**src/rtl/if_fetch_stage.sv**
```systemverilog
// Instruction-fetch stage: owns the PC and the IF/ID register, fetches one instruction
// at a time over a req/gnt/rvalid interface, and redirects on a taken branch.
module if_fetch_stage #(
  parameter int                XLEN      = 64,
  parameter logic [XLEN-1:0]   RESET_PC  = '0,
  parameter logic [31:0]       NOP_INSTR = 32'h00000013
) (
  input  logic            clk,
  input  logic            reset,
  input  logic            PC_Write,
  input  logic            IF_ID_Write,
  input  logic            flush,
  input  logic [XLEN-1:0] branch_target,
  output logic            imem_req,
  output logic [XLEN-1:0] imem_addr,
  input  logic            imem_gnt,
  input  logic            imem_rvalid,
  input  logic [31:0]     imem_rdata,
  output logic [XLEN-1:0] IF_ID_pc,
  output logic [31:0]     IF_ID_instr,
  output logic            IF_ID_valid
);

  typedef enum logic [1:0] {S_FETCH, S_WAIT, S_HOLD, S_KILL} state_t;

  state_t            state_q, state_d;
  logic [XLEN-1:0]   pc_q, pc_d;
  logic [XLEN-1:0]   if_pc_q, if_pc_d;
  logic [31:0]       if_instr_q, if_instr_d;
  logic              if_valid_q, if_valid_d;
  logic [XLEN-1:0]   buf_pc_q, buf_pc_d;
  logic [31:0]       buf_instr_q, buf_instr_d;

  logic              adv;
  logic [XLEN-1:0]   pc_plus4;
  logic [XLEN-1:0]   target_aligned;
  logic              unused_target_lsbs;

  assign adv                = PC_Write & IF_ID_Write;
  assign pc_plus4           = pc_q + {{(XLEN-3){1'b0}}, 3'd4};
  assign target_aligned     = {branch_target[XLEN-1:2], 2'b00};
  assign unused_target_lsbs = ^branch_target[1:0];

  assign imem_req    = (state_q == S_FETCH) & ~flush & ~reset;
  assign imem_addr   = pc_q;
  assign IF_ID_pc    = if_pc_q;
  assign IF_ID_instr = if_instr_q;
  assign IF_ID_valid = if_valid_q;

  always_comb begin
    state_d     = state_q;
    pc_d        = pc_q;
    if_pc_d     = if_pc_q;
    if_instr_d  = if_instr_q;
    if_valid_d  = if_valid_q;
    buf_pc_d    = buf_pc_q;
    buf_instr_d = buf_instr_q;

    if (flush) begin
      if_pc_d     = '0;
      if_instr_d  = NOP_INSTR;
      if_valid_d  = 1'b0;
      pc_d        = target_aligned;
      buf_pc_d    = '0;
      buf_instr_d = NOP_INSTR;
      // A granted fetch still owes us a response; it must be swallowed in KILL.
      unique case (state_q)
        S_WAIT:  state_d = S_KILL;
        S_KILL:  state_d = imem_rvalid ? S_FETCH : S_KILL;
        default: state_d = S_FETCH;
      endcase
    end else begin
      if (adv) begin
        if_pc_d    = pc_q;
        if_instr_d = NOP_INSTR;
        if_valid_d = 1'b0;
      end
      unique case (state_q)
        S_FETCH: begin
          if (imem_gnt) state_d = S_WAIT;
        end
        S_WAIT: begin
          if (imem_rvalid) begin
            if (adv) begin
              if_pc_d    = pc_q;
              if_instr_d = imem_rdata;
              if_valid_d = 1'b1;
              pc_d       = pc_plus4;
              state_d    = S_FETCH;
            end else begin
              buf_pc_d    = pc_q;
              buf_instr_d = imem_rdata;
              state_d     = S_HOLD;
            end
          end
        end
        S_HOLD: begin
          if (adv) begin
            if_pc_d    = buf_pc_q;
            if_instr_d = buf_instr_q;
            if_valid_d = 1'b1;
            pc_d       = pc_plus4;
            state_d    = S_FETCH;
          end
        end
        S_KILL: begin
          if (imem_rvalid) state_d = S_FETCH;
        end
      endcase
    end
  end

  always_ff @(posedge clk) begin
    if (reset) begin
      state_q     <= S_FETCH;
      pc_q        <= RESET_PC;
      if_pc_q     <= '0;
      if_instr_q  <= NOP_INSTR;
      if_valid_q  <= 1'b0;
      buf_pc_q    <= '0;
      buf_instr_q <= NOP_INSTR;
    end else begin
      state_q     <= state_d;
      pc_q        <= pc_d;
      if_pc_q     <= if_pc_d;
      if_instr_q  <= if_instr_d;
      if_valid_q  <= if_valid_d;
      buf_pc_q    <= buf_pc_d;
      buf_instr_q <= buf_instr_d;
    end
  end

endmodule

```
**config.mk**
```make
export PLATFORM = asap7
export DESIGN_NAME = if_fetch_stage
export DESIGN_NICKNAME = d
export VERILOG_FILES = /design/src/rtl/if_fetch_stage.sv
export SDC_FILE = /design/constraint.sdc
export NUM_CORES = 1
export LEC_CHECK = 0
export ABC_AREA = 1
export BUFFER_PORTS_ARGS = -buffer_cell BUFx2_ASAP7_75t_R
export CAP_MARGIN = 10
export CELL_PAD_IN_SITES_DETAIL_PLACEMENT = 1
export CELL_PAD_IN_SITES_GLOBAL_PLACEMENT = 1
export CORE_ASPECT_RATIO = 0.7
export CORE_MARGIN = 2.5
export CORE_UTILIZATION = 49
export CORNER = BC
export CTS_BUF_LIST = BUFx4_ASAP7_75t_R BUFx8_ASAP7_75t_R
export CTS_CLUSTER_SIZE = 8
export DETAILED_ROUTE_END_ITERATION = 16
export PLACE_DENSITY = 0.95
export SLEW_MARGIN = 20
export SYNTH_ARGS = -nofsm -noshare
export SYNTH_HDL_FRONTEND = slang
export SYNTH_SLANG_ARGS = --single-unit
```
**constraint.sdc**
```tcl
# times in ps, capacitances in fF
create_clock -name clk -period 335 [get_ports clk]
set_input_delay 83.75 -clock clk [delete_from_list [all_inputs] [get_ports clk]]
set_output_delay 83.75 -clock clk [all_outputs]
set_load 5 [all_outputs]
```
; Word-level counts from Yosys, hierarchy flattened
; Index checks and enable logic that the tools add are counted.
[totals]
reg_bits = 259
in_bits = 103
elab_cells = 58
[classes]
add_sub_neg = 1
eq_ne = 8
mux = 27
bitwise = 6
reduce_logical = 8
[ops]
columns = cell, n
row1 = 2-to-1 mux 64 bit, 7
row2 = one-hot mux 64 bit (2 select lines), 2
row3 = 2-to-1 mux 32 bit, 4
row4 = "adder 64 x 3 -> 64 bit, second input constant", 1
row5 = one-hot mux 32 bit (2 select lines), 1
row6 = 2-to-1 mux 2 bit, 7
row7 = "inequality test 3 bit, second input constant", 4
row8 = one-hot mux 2 bit (4 select lines), 1
row9 = "equality test 2 bit, second input constant", 2
row10 = one-hot mux 2 bit (2 select lines), 1
row11 = AND reduction 2 bit, 2
row12 = AND reduction 4 bit, 1
row13 = bitwise AND 1 bit, 3
row14 = 2-to-1 mux 1 bit, 3
row15 = NOT 1 bit, 3
row16 = AND reduction 3 bit, 1
row17 = nonzero test 3 bit, 1
row18 = "equality test 2 x 1 -> 1 bit, second input constant", 1
row19 = logical NOT 2 bit, 1
row20 = "inequality test 2 bit, second input constant", 1
row21 = one-hot mux 1 bit (2 select lines), 1
row22 = nonzero test 2 bit, 1
row23 = OR reduction 2 bit, 1

; Depth between registers and ports, before layout
; Gate-level depths: netlist of run 1.
[depth]
word_depth = 5
ltp_mapped = 11

; Least setup slack after synthesis of run 1
; OpenSTA, ideal clock, no wires.
[synth_timing]
path_type = input port to output port
startpoint = input port flush
endpoint = output port imem_req
t_arrival_ps = 197.1
path_slack_ps = 54.1
stages = 5
n_path_buf = 3
cell_sequence = BUFx2 > NOR2x1 > BUFx2 > BUFx2 > AND3x1
[synth_between]
elab_chain_cells = 3
[synth_lines]
columns = element, line
row1 = from (decl), 12  ; input logic flush,
row2 = NOT 1 bit, 44  ; assign imem_req = (state_q == S_FETCH) & ~flush & ~reset;
row3 = bitwise AND 1 bit (2 in series), 44
row4 = to (decl), 14  ; output logic imem_req,
; Every way passes these cells.

; Final worst setup path of run 1
[layout_timing]
startpoint = register state_q[1]
endpoint = register pc_q[47] (netlist: imem_addr[47])
[layout_between]
elab_chain_cells = 3
elab_cells_between_ends = 7
classes_between = eq/ne: 3 / mux: 2 / reduce/logical: 2
[layout_lines]
columns = element, line
row1 = from (decl), 26  ; state_t state_q, state_d;
row2 = from (signal assigned), 123  ; state_q <= state_d;
row3 = equality test 2 bit / equality test 2 x 1 -> 1 bit (equally long branches), 78  ; unique case (state_q)
row4 = "one-hot mux 64 bit (2 select lines), or another cell as far along", 78
row5 = 2-to-1 mux 64 bit / AND reduction 2 bit (equally long branches), --
row6 = to (signal assigned), 124  ; pc_q <= pc_d;
row7 = to (decl), 27  ; logic [XLEN-1:0] pc_q, pc_d;
; Parallel ways exist; a longest one is shown, timed or not.
; A chain may end at the register's enable or synchronous reset.

==> results.txt, run 1 <==
- The number of setup buffers added after CTS is 0.
- The via count of the first global-routing pass was 14.4k.
* Gpl congestion: 0.606
- Hold Fails Final Rpt: 0
- Diode insertion count for antenna repair: 0
* Routed Wire Length: 5.84 mm
* Post-route ant nets: 0
- For this design the total switching power over the nets is 0.759 mW.
- For this run, the detailed router's first-pass iteration total came to 4.
* Clock buffer count from CTS: 37
- Number of top-level pins: 265
* Die width: 28.9 µm
- Hold Crit Class: in2reg
* Relative contribution of combinational cells to total power: 17.9%
* Remaining Overflow, GRT: 0
* Wire length the detailed router placed on M2: 2.05 mm
- Least-Margin Pin Slew: 196 ps
- Multi-input gate area in the final layout: 103 µm²
* Pwr per Cell Area: 12100 nW/µm²
* All-Layer GR Usage: 10.8%
- Library cell used as clock root buffer: BUFx8_ASAP7_75t_R
- Maximum fanout encountered on the critical timing path: 26
- Commonest cells after routing, fill and taps aside: NAND2x1_ASAP7_75t_R, BUFx2_ASAP7_75t_R, DFFHQNx1_ASAP7_75t_R, INVx1_ASAP7_75t_R, NOR2x1_ASAP7_75t_R
- The clock network accounts for 34.7% of the total power.
- Across the run, the number of max-cap violations was 0.
- The netlist uses 31 different library cells.
- Number of flip-flops and latches in the synthesized netlist: 255
* Core Rows: 61
- Post-route DRC: 0
- Global routing used 20.7% of the available M3 tracks.
- Die H: 21.7 µm
- Input and output buffers added on the ports amount to 260.
* Slew HR: 38.9%
- Cells with a size suffix above 1 make up 27.0% of the layout.
* TritonCTS clock tree: done
* Data arrival at the endpoint of the critical path: 342 ps
* Drt via density: 7.89
- End point of the worst hold path: imem_addr[32]
- Entering global routing, the biggest net connects 67 pins.
* Routed wire length per instance: 3.01 µm
- Status: complete, no violations
* Placed standard-cell area: 213 µm²
* Clock-pin slew reported for the worst setup and hold paths after clock tree synthesis: 10 ps
- DPL Wire Length: 4.40 mm
- Initial drt markers: 301
* Critical path data required time: 382 ps
- Global routing used 5.12% of the available M4 tracks.
- Clock latency on the worst-skew pair: 62 ps
- The filler cells instantiated in the layout total 2852.
* Layout net count: 1920
* Number of warnings printed during yosys synthesis: 1
- Startpoint of the lowest-slack register-to-register path: state_q[1]
* Mean Syn Cell Area: 0.122 µm²
- Part of the total power dissipated in sequential elements: 47.3%
* Signed area change from the synthesized netlist to the final layout: 12.2%
- Most common cell after layout, fill and taps aside: NAND2x1_ASAP7_75t_R
* Max Clock Freq: 3390 MHz
- After floorplanning, the core was sized to cover 393 µm².
- H-Tree Level Count: 2
- Once the clock tree was built, the resizer swapped 0 gates to a different size.
- The worst setup path is captured at a flip-flop.
* Wire length on M3: 2.65 mm
- GR peak layer: M2
- IR Drop Worst-Case VDD: 3.90 mV
- Worst hold path startpoint: branch_target[32]
- M4 wirelength from detailed routing: 810 µm
- M2 usage: 23.5%
- Among all flip-flop cells after synthesis, the most frequent one is DFFHQNx1_ASAP7_75t_R.
- Max-slew violations: 0
* Internal cell power: 1.91 mW
- The endpoint identified for the worst register-to-register timing path is imem_addr[47].
- Summing all non-filler instances in the final layout gives an area of 220 µm².
- Cells on Worst Hold Path: 3
- Setup total negative slack on the finished layout was measured at 0 ps.
* Worst R2R Path Depth: 10
- Clock buffer depth: 3
- Once layout is complete, the utilization of the core stands at 56.0%.
- Post-synthesis instance area: 196 µm²
- The setup check on the worst reg-to-reg path leaves a slack of 40 ps.
- The critical path in this run is classified as reg2reg.
* Via count: 15.3k
- Post-synthesis instance total: 1609
* Final worst path period share: 88.0%
* Initial core utilization: 49.9%
- Summed over all cells, the static leakage comes to 134 nW.
- In the synthesized netlist the async set-or-reset flop fraction comes to 0%.
* Sequential share of the synthesized area: 37.9%
- Die Outline Area: 628 µm²
* # hold bufs at CTS: 0
- Final Setup Violations: 0
- Post-route minimum period: 295 ps
- Final worst clock skew: 3.69 ps
- Setup repair after global routing left no endpoint under its margin.
- CTS saw 255 sinks.
- Switching Fraction: 28.4%
* Nature of the critical path startpoint: flip-flop
- Sequential cell area: 74.4 µm²
- The first global-routing pass estimated 8.52 mm of wire.
-- power groups by stage --
stage | Combinational (mW) | Sequential, mW | Clock, mW
after floorplan | 0.381 | 1.27 | 0
after global placement | 0.461 | 1.30 | 0
after detailed placement | 0.469 | 1.30 | 0
after CTS | 0.471 | 1.27 | 0.929
after global routing | 0.496 | 1.27 | 0.968
final | 0.480 | 1.27 | 0.928
-- how the worst max path moves through the flow --
stage | cells after the start | endpoint | startpoint
floorplan | 5 | imem_req | flush
global placement | 9 | imem_addr[56] | PC_Write
detailed placement | 9 | imem_addr[54] | PC_Write
CTS | 10 | imem_addr[47] | state_q[1]
global route | 10 | imem_addr[47] | state_q[1]
finish | 10 | imem_addr[47] | state_q[1]
-- sequential cells by signal, indices dropped and copies added, names as in the netlist --
signal	flops
IF_ID_pc	64
buf_pc_q	62
imem_addr	62
IF_ID_instr	32
buf_instr_q	32
state_q	2
IF_ID_valid	1
-- cells by family after synthesis --
kind of cell | Yosys count | share of synthesized area, %
and+or+nand+nor | 512 | 23.9
AOI/OAI and AO/OA | 495 | 28.1
buffers and inverters | 341 | 9.66
DFF | 255 | 37.9
xor gates and xnor gates | 5 | 0.409
other | 1 | 0.0223
-- worst max-delay path, cell delays in order (launching register included) --
cell,delay (ps)
DFFHQNx1_ASAP7_75t_R,49
INVx2_ASAP7_75t_R,15
NOR2x2_ASAP7_75t_R,11
NAND2x1_ASAP7_75t_R,16
NOR2x2_ASAP7_75t_R,13
NOR2x2_ASAP7_75t_R,26
NOR2x2_ASAP7_75t_R,40
INVx4_ASAP7_75t_R,38
AOI21x1_ASAP7_75t_R,25
OAI21x1_ASAP7_75t_R,12
AOI21x1_ASAP7_75t_R,10
-- cell usage after synthesis, types with 2 or more instances --
master / n / area, µm²
INVx1_ASAP7_75t_R: 212 / 9.27
AOI22x1_ASAP7_75t_R: 34 / 4.96
NAND2x2_ASAP7_75t_R: 3 / 0.437
OA211x2_ASAP7_75t_R: 6 / 0.700
OR4x1_ASAP7_75t_R: 7 / 0.714
NAND3x1_ASAP7_75t_R: 9 / 1.44
INVx2_ASAP7_75t_R: 4 / 0.233
BUFx2_ASAP7_75t_R: 111 / 8.09
AND2x2_ASAP7_75t_R: 46 / 4.02
OAI21x1_ASAP7_75t_R: 13 / 1.52
NOR3x1_ASAP7_75t_R: 8 / 1.28
AO22x1_ASAP7_75t_R: 46 / 6.04
BUFx6f_ASAP7_75t_R: 2 / 0.292
AO32x1_ASAP7_75t_R: 70 / 8.16
XOR2x2_ASAP7_75t_R: 5 / 0.802
NAND2x1_ASAP7_75t_R: 272 / 23.8
NOR2x2_ASAP7_75t_R: 8 / 1.17
OA21x2_ASAP7_75t_R: 80 / 8.16
BUFx3_ASAP7_75t_R: 11 / 0.962
NOR2x1_ASAP7_75t_R: 144 / 12.6
AO21x1_ASAP7_75t_R: 111 / 9.71
AND3x1_ASAP7_75t_R: 12 / 1.05
DFFHQNx1_ASAP7_75t_R: 255 / 74.4
AOI21x1_ASAP7_75t_R: 133 / 15.5
-- cell type report --
cell class / instances / share of cell area [%]
timing repair buffer: 292 / 10.3
inverter: 217 / 4.38
clock inverter: 1 / 0.0398
tap: 122 / 1.62
sequential: 255 / 33.8
clock buffer: 39 / 3.07
tie: 2 / 0.0398
multi-input combinational: 1012 / 46.7
-- stage by stage --
| step | setup WS, ps | cells | total power, mW | hold slack (ps) |
|---|---|---|---|---|
| after detailed placement | 3.96 | 1900 | 1.77 | 37.6 |
| final | 40.1 | 1940 | 2.67 | 36.5 |
| after global routing | 32.3 | 1940 | 2.73 | 33.8 |
| after global placement | 13.3 | 1900 | 1.76 | 37.3 |
| after floorplan | 54.1 | 1610 | 1.65 | 36.5 |
| after CTS | 49.1 | 1940 | 2.67 | 33.5 |
-- routing by layer --
metal	up-vias	part of all wire (%)
M5	10	5.2
M1	5668	-
M2	8349	35
M4	247	14
M6	2	0.31
M3	1032	45
M7	-	0
No activity file was read; power rests on OpenSTA's default activity.
==> inputs of run 2 (changes only) <==
--- a/config.mk
+++ b/config.mk
@@ -6,17 +6,17 @@
 export NUM_CORES = 1
 export LEC_CHECK = 0
 export ABC_AREA = 1
-export BUFFER_PORTS_ARGS = -buffer_cell BUFx2_ASAP7_75t_R
 export CAP_MARGIN = 10
 export CELL_PAD_IN_SITES_DETAIL_PLACEMENT = 1
-export CELL_PAD_IN_SITES_GLOBAL_PLACEMENT = 1
+export CELL_PAD_IN_SITES_GLOBAL_PLACEMENT = 2
 export CORE_ASPECT_RATIO = 0.7
 export CORE_MARGIN = 2.5
-export CORE_UTILIZATION = 49
+export CORE_UTILIZATION = 44
 export CORNER = BC
 export CTS_BUF_LIST = BUFx4_ASAP7_75t_R BUFx8_ASAP7_75t_R
 export CTS_CLUSTER_SIZE = 8
 export DETAILED_ROUTE_END_ITERATION = 16
+export DONT_BUFFER_PORTS = 1
 export PLACE_DENSITY = 0.95
 export SLEW_MARGIN = 20
 export SYNTH_ARGS = -nofsm -noshare
==> run 2 against run 1 <==
Compared with the run above:
- critical path type unchanged
- critical path depth is the same
- die area grew 9.0%
- final area shrank 8.5%
- power shrank 2.8%
- via count shrank 8.6%
- wire length shrank 2.2%
- largest cell class unchanged
==> results.txt, run 2 (synthesized netlist as in run 1, its figures left out) <==
- Status: complete, no violations
* Nature of the critical path startpoint: flip-flop
- CTS built an H-tree with a depth of 2.
* TritonRoute pass-1 iters: 4
- After clock tree synthesis, the clock-pin slew on the worst setup and hold paths is 11 ps.
- The worst-case IR drop observed on VDD is 3.36 mV.
* Via count of the first global-routing pass: 12.9k
- In this run, post-CTS repair resized a total of 0 instances.
- Static Leakage: 118 nW
* Via count: 14.0k
- In this run the deepest clock path goes through 3 buffers.
* All-Layer GR Usage: 9.59%
- Die H: 22.7 µm
* Maximum fanout encountered on the critical timing path: 23
- Share of layout cells above drive strength 1: 14.4%
* M4 wirelength from detailed routing: 750 µm
* Clock latency on the worst-skew pair: 63 ps
- Drt via density: 8.17
- Routed Wire Length: 5.71 mm
- Clock buffer count from CTS: 37
- Leaving out fill and tap cells, the most frequent cells in the layout are NAND2x1_ASAP7_75t_R, DFFHQNx1_ASAP7_75t_R, INVx1_ASAP7_75t_R, NOR2x1_ASAP7_75t_R, AOI21x1_ASAP7_75t_R.
- Slew HR: 17.6%
* Gpl congestion: 0.590
* CORE AREA: 435 µm²
* Largest net degree at the start of global routing: 98
- Data arrives at the worst endpoint at 320 ps.
* Highest routed layer: M6
* Hold Fails Final Rpt: 0
- At the pin with the least slew margin, the transition time is 264 ps.
* Final core utilization: 46.3%
* Pwr per Cell Area: 12900 nW/µm²
- The cell sitting at the root of the clock tree is a BUFx8_ASAP7_75t_R.
- Wire length the detailed router placed on M2: 2.12 mm
- Measured along the x axis, the die boundary spans 30.2 µm.
- In this run the tool buffered the top-level ports with 0 buffer cells.
- Remaining Overflow, GRT: 0
- Post-route ant nets: 0
- The tightest min-delay check is of the in2reg type.
* Max Clock Freq: 3670 MHz
- Final worst path period share: 81.4%
- The wire-length estimate of the detail-placed layout is 4.22 mm.
- Layout net count: 1653
- The library cell used most frequently in the layout, excluding fill and tap cells, is NAND2x1_ASAP7_75t_R.
* Initial core utilization: 45.1%
- Total placed cells including tap cells: 1672
- Max-cap violations in this run came to 0.
* Worst Setup Path Type: reg2reg
* Final Setup Violations: 0
- The die covers 685 µm².
- Flip-flop count of the largest register, all copies and words added: 64
- Post-route minimum period: 273 ps
- Diode insertion count for antenna repair: 0
- At the worst endpoint, the required time is 382 ps.
- For this run, the number of standard cells in the final layout without fillers is 1713.
- Signed area change from the synthesized netlist to the final layout: 2.74%
- Setup repair after global routing left no endpoint under its margin.
- Post-CTS setup buffer count: 0
- Final TNS setup: 0 ps
- Routed wire length per instance: 3.33 µm
- TritonCTS clock tree: done
* Number of top-level pins: 265
- For this run, design rule violations remaining after detail routing come to 0.
- STA classifies the critical path endpoint as a flip-flop.
- Wire segments on M3 add up to 2.43 mm in the final route.
- Final Hold Slack: 22.5 ps
- The clock arrives with 4.95 ps of skew.
- # hold bufs at CTS: 0
- Max-slew violations: 0
- Initial drt markers: 220
* Number of clock sinks seen by CTS: 255
* Global-route wire length before repair: 8.11 mm
- Row generation in the floorplan step produced 64 rows.
[run 2: changes by cell type in the layout (fill, tap and decap cells not counted), sizes merged]
| cell | previous run | this run |
|---|---|---|
| INV | 218 | 220 |
| BUF | 331 | 63 |
[run 2: final timing paths]
kind / start / end / slack, ps / depth (start not counted)
hold / removal: imem_rdata[0] / buf_instr_q[0] / 22 / 1
setup / recovery: state_q[1] / imem_addr[62] / 62 / 10
setup reg to reg: state_q[1] / imem_addr[62] / 62 / 10
hold reg to reg: buf_pc_q[56] / buf_pc_q[56] / 38 / 1
[run 2: layout make-up]
type	count	area, µm²
well taps	161	4.69
repair buffers	25	3.00
multi-input cells	1012	103
inverters	217	9.64
clock inverters	3	0.248
fillers	2788	233
flip-flops and latches	255	74.4
tie cells	2	0.0875
clock buffers	38	6.58
[run 2: stage by stage]
stage / area, µm² / setup slack (ps) / total power [mW]
after CTS: 201 / 52.3 / 2.60
final: 201 / 62.3 / 2.60
after global routing: 201 / 51.2 / 2.67
after global placement: 195 / 46.8 / 1.69
after detailed placement: 195 / 46.0 / 1.70
after floorplan: 196 / 54.1 / 1.65
[run 2: metal layers]
metal  GRT usage (%)  vias to the layer above
M3              17.6                      898
M4              4.98                      245
M1                 -                     5135
M5              3.80                        2
M6                 0                        0
M7                 0                        -
M2              20.7                     7719
[run 2: critical path, cell delays in order (launching register included)]
cell	delay, ps
DFFHQNx1_ASAP7_75t_R	48
INVx2_ASAP7_75t_R	17
NOR2x2_ASAP7_75t_R	11
NAND2x1_ASAP7_75t_R	22
NOR2x2_ASAP7_75t_R	14
NOR2x2_ASAP7_75t_R	18
NAND2x2_ASAP7_75t_R	16
INVx2_ASAP7_75t_R	25
BUFx6f_ASAP7_75t_R	24
AOI22x1_ASAP7_75t_R	19
AOI21x1_ASAP7_75t_R	13
[run 2: where the power goes]
| group | internal (mW) | switching [mW] | leakage, nW | total [mW] |
|---|---|---|---|---|
| logic | 0.145 | 0.263 | 70.7 | 0.408 |
| registers | 1.21 | 0.0533 | 41.6 | 1.26 |
| clock network | 0.509 | 0.418 | 5.89 | 0.928 |
==> inputs of run 3 (changes only) <==
--- a/config.mk
+++ b/config.mk
@@ -11,13 +11,13 @@
 export CELL_PAD_IN_SITES_GLOBAL_PLACEMENT = 2
 export CORE_ASPECT_RATIO = 0.7
 export CORE_MARGIN = 2.5
-export CORE_UTILIZATION = 44
+export CORE_UTILIZATION = 41
 export CORNER = BC
 export CTS_BUF_LIST = BUFx4_ASAP7_75t_R BUFx8_ASAP7_75t_R
 export CTS_CLUSTER_SIZE = 8
 export DETAILED_ROUTE_END_ITERATION = 16
 export DONT_BUFFER_PORTS = 1
-export PLACE_DENSITY = 0.95
+export PLACE_DENSITY = 0.92
 export SLEW_MARGIN = 20
 export SYNTH_ARGS = -nofsm -noshare
 export SYNTH_HDL_FRONTEND = slang
==> constraint.sdc (replaced) <==
# times in ps, capacitances in fF
create_clock -name clk -period 280 [get_ports clk]
set_input_delay 70 -clock clk [delete_from_list [all_inputs] [get_ports clk]]
set_output_delay 70 -clock clk [all_outputs]
set_load 5 [all_outputs]
==> run 3 against run 2 <==
Compared with the run above:
- via count shrank 0.36%
- worst setup slack got worse by 41 ps
- wire length is 0.32% higher
- utilization decreased by 3.1 points
- largest cell class unchanged
==> results.txt, run 3 (synthesized netlist as in run 1, its figures left out) <==
- For this run, design rule violations remaining after detail routing come to 0.
- Data arrival at the endpoint of the critical path: 315 ps
- Diode insertion count for antenna repair: 0
* Setup repair after global routing missed its margin: no
* Via count of the first global-routing pass: 13.1k
* Gpl congestion: 0.578
- Most common cell after layout, fill and taps aside: NAND2x1_ASAP7_75t_R
- For this block, the initial DRC count from the detailed router was 264.
* Number of standard cells in the layout, taps in and fillers out: 1738
* Routed Wire Length: 5.72 mm
- After clock tree synthesis, the clock-pin slew on the worst setup and hold paths is 10 ps.
- CORE AREA: 472 µm²
- The die covers 725 µm².
- The later pin in the worst-skew pair is clocked with a latency of 63 ps.
- Worst reg2reg endpoint: imem_addr[32]
* Die H: 23.3 µm
* Maximum fanout encountered on the critical timing path: 24
* Number of clock sinks seen by CTS: 255
* Die width: 31.1 µm
- Detailed placement ended at an HPWL of 4.35 mm.
- Commonest cells after routing, fill and taps aside: NAND2x1_ASAP7_75t_R, DFFHQNx1_ASAP7_75t_R, INVx1_ASAP7_75t_R, NOR2x1_ASAP7_75t_R, AOI21x1_ASAP7_75t_R
* Flip-flop count of the largest register, all copies and words added: 64
* Critical path data required time: 336 ps
* Core Rows: 67
* Total placed cells including tap cells: 1697
- The worst hold path was traced through 2 stages.
- Library cell used as clock root buffer: BUFx8_ASAP7_75t_R
* IR Drop Worst-Case VDD: 4.44 mV
- Drt via density: 8.03
- Routed wire length per instance: 3.29 µm
* Worst R2R Path Depth: 10
- Setup violations remaining at the end of the flow were counted as 0.
* Launching element of the worst setup path: state_q[1]
- The run finished with clean final reports.
* Hold Fails Final Rpt: 0
- Entering global routing, the biggest net connects 98 pins.
* Final worst path period share: 92.4%
- The first global-routing pass estimated 8.20 mm of wire.
- Of the cells placed in the final design, the portion with a size suffix greater than 1 is 15.4%.
* Slew HR: 41.6%
* Post-route minimum period: 259 ps
* Layout net count: 1671
- In this run the power density over the cells is 15300 nW/µm².
- # hold bufs at CTS: 0
- TritonRoute pass-1 iters: 4
- Remaining Overflow, GRT: 0
* Max Clock Freq: 3870 MHz
- Max-slew violations: 0
- For this configuration, the core starts out at a cell density of 41.6%.
* Startpoint of the lowest-slack register-to-register path: state_q[1]
* TritonCTS clock tree: done
* Signed area change from the synthesized netlist to the final layout: 4.04%
- Clock buffer depth: 3
- For this design the static power due to leakage is 121 nW.
- Power comes to 3.11 mW.
* Post-route ant nets: 0
- The critical path is of the reg2reg type.
- 265 I/O pins were placed.
- All-Layer GR Usage: 9.20%
* R2r setup slk: 21 ps
- STA classifies the critical path endpoint as a flip-flop.
- H-Tree Level Count: 2
* Post-CTS setup buffer count: 0
- In this run the worst setup path terminates at imem_addr[32].
- STA classifies the critical path startpoint as a flip-flop.
* Quantity of I/O buffers inserted on ports: 0
* Clock buffer count from CTS: 37
- The detailed router placed 13.9k vias in this run.
- Summed over all failing endpoints, the final setup total negative slack is 0 ps.
- Across the run, the number of max-cap violations was 0.
* Number of cells upsized or downsized after cts: 0
* Least-Margin Pin Slew: 187 ps
- Across the routed clock network, the largest skew measured is 4.74 ps.
* Hold Crit Class: in2reg
-- run 3: changes by cell type in the layout (fill, tap and decap cells not counted) --
| cell | previous run | this run |
|---|---|---|
| BUFx3_ASAP7_75t_R | 16 | 21 |
| BUFx6f_ASAP7_75t_R | 8 | 21 |
-- run 3: critical path, stage by stage, from the launching register on --
cell and delay, ps:
DFFHQNx1_ASAP7_75t_R 48, INVx2_ASAP7_75t_R 17, NOR2x2_ASAP7_75t_R 11, NAND2x1_ASAP7_75t_R 23
NOR2x2_ASAP7_75t_R 14, NOR2x2_ASAP7_75t_R 18, NOR2x2_ASAP7_75t_R 14, BUFx3_ASAP7_75t_R 34
AND2x2_ASAP7_75t_R 31, AOI22x1_ASAP7_75t_R 12, AOI21x1_ASAP7_75t_R 9
-- run 3: report_power, final --
part	internal, mW	switching, mW
clock	0.609	0.498
sequential	1.45	0.0618
combinational	0.175	0.320
total	2.23	0.879
-- run 3: final cells by class --
cell class,instances,area (µm²)
multi-input combinational,1012,103
timing repair buffer,43,5.34
tie,2,0.0875
clock buffer,38,6.58
inverter,217,9.64
clock inverter,3,0.248
tap,168,4.90
fill,2978,268
sequential,255,74.4
-- run 3: worst min-delay path by stage --
stage,startpoint,endpoint,slack (ps)
final,branch_target[6],imem_addr[6],9
after global routing,imem_rdata[22],buf_instr_q[22],5
after CTS,imem_rdata[4],buf_instr_q[4],6
after detailed placement,buf_pc_q[9],buf_pc_q[9],38
after global placement,buf_pc_q[15],buf_pc_q[15],37
after floorplan,buf_pc_q[11],buf_pc_q[11],37
-- run 3: metal layers --
metal / global-route usage, % / up-vias / wire length [µm]
M1: - / 5171 / -
M2: 19.1 / 7604 / 2030
M3: 17.0 / 922 / 2460
M4: 5.82 / 249 / 862
M5: 3.32 / 2 / 375
M6: 0 / 0 / 0
M7: 0 / - / 0
-- run 3: through the flow --
step	util, %	hold WS (ps)	setup WS (ps)	cell area [µm²]
detailed placement	41.8	37.6	25.6	197
floorplan	-	36.5	26.6	196
global route	43.2	5.46	13.8	204
global placement	41.8	37.3	31.7	197
finish	43.2	9.24	21.3	204
CTS	43.2	5.56	25.6	204
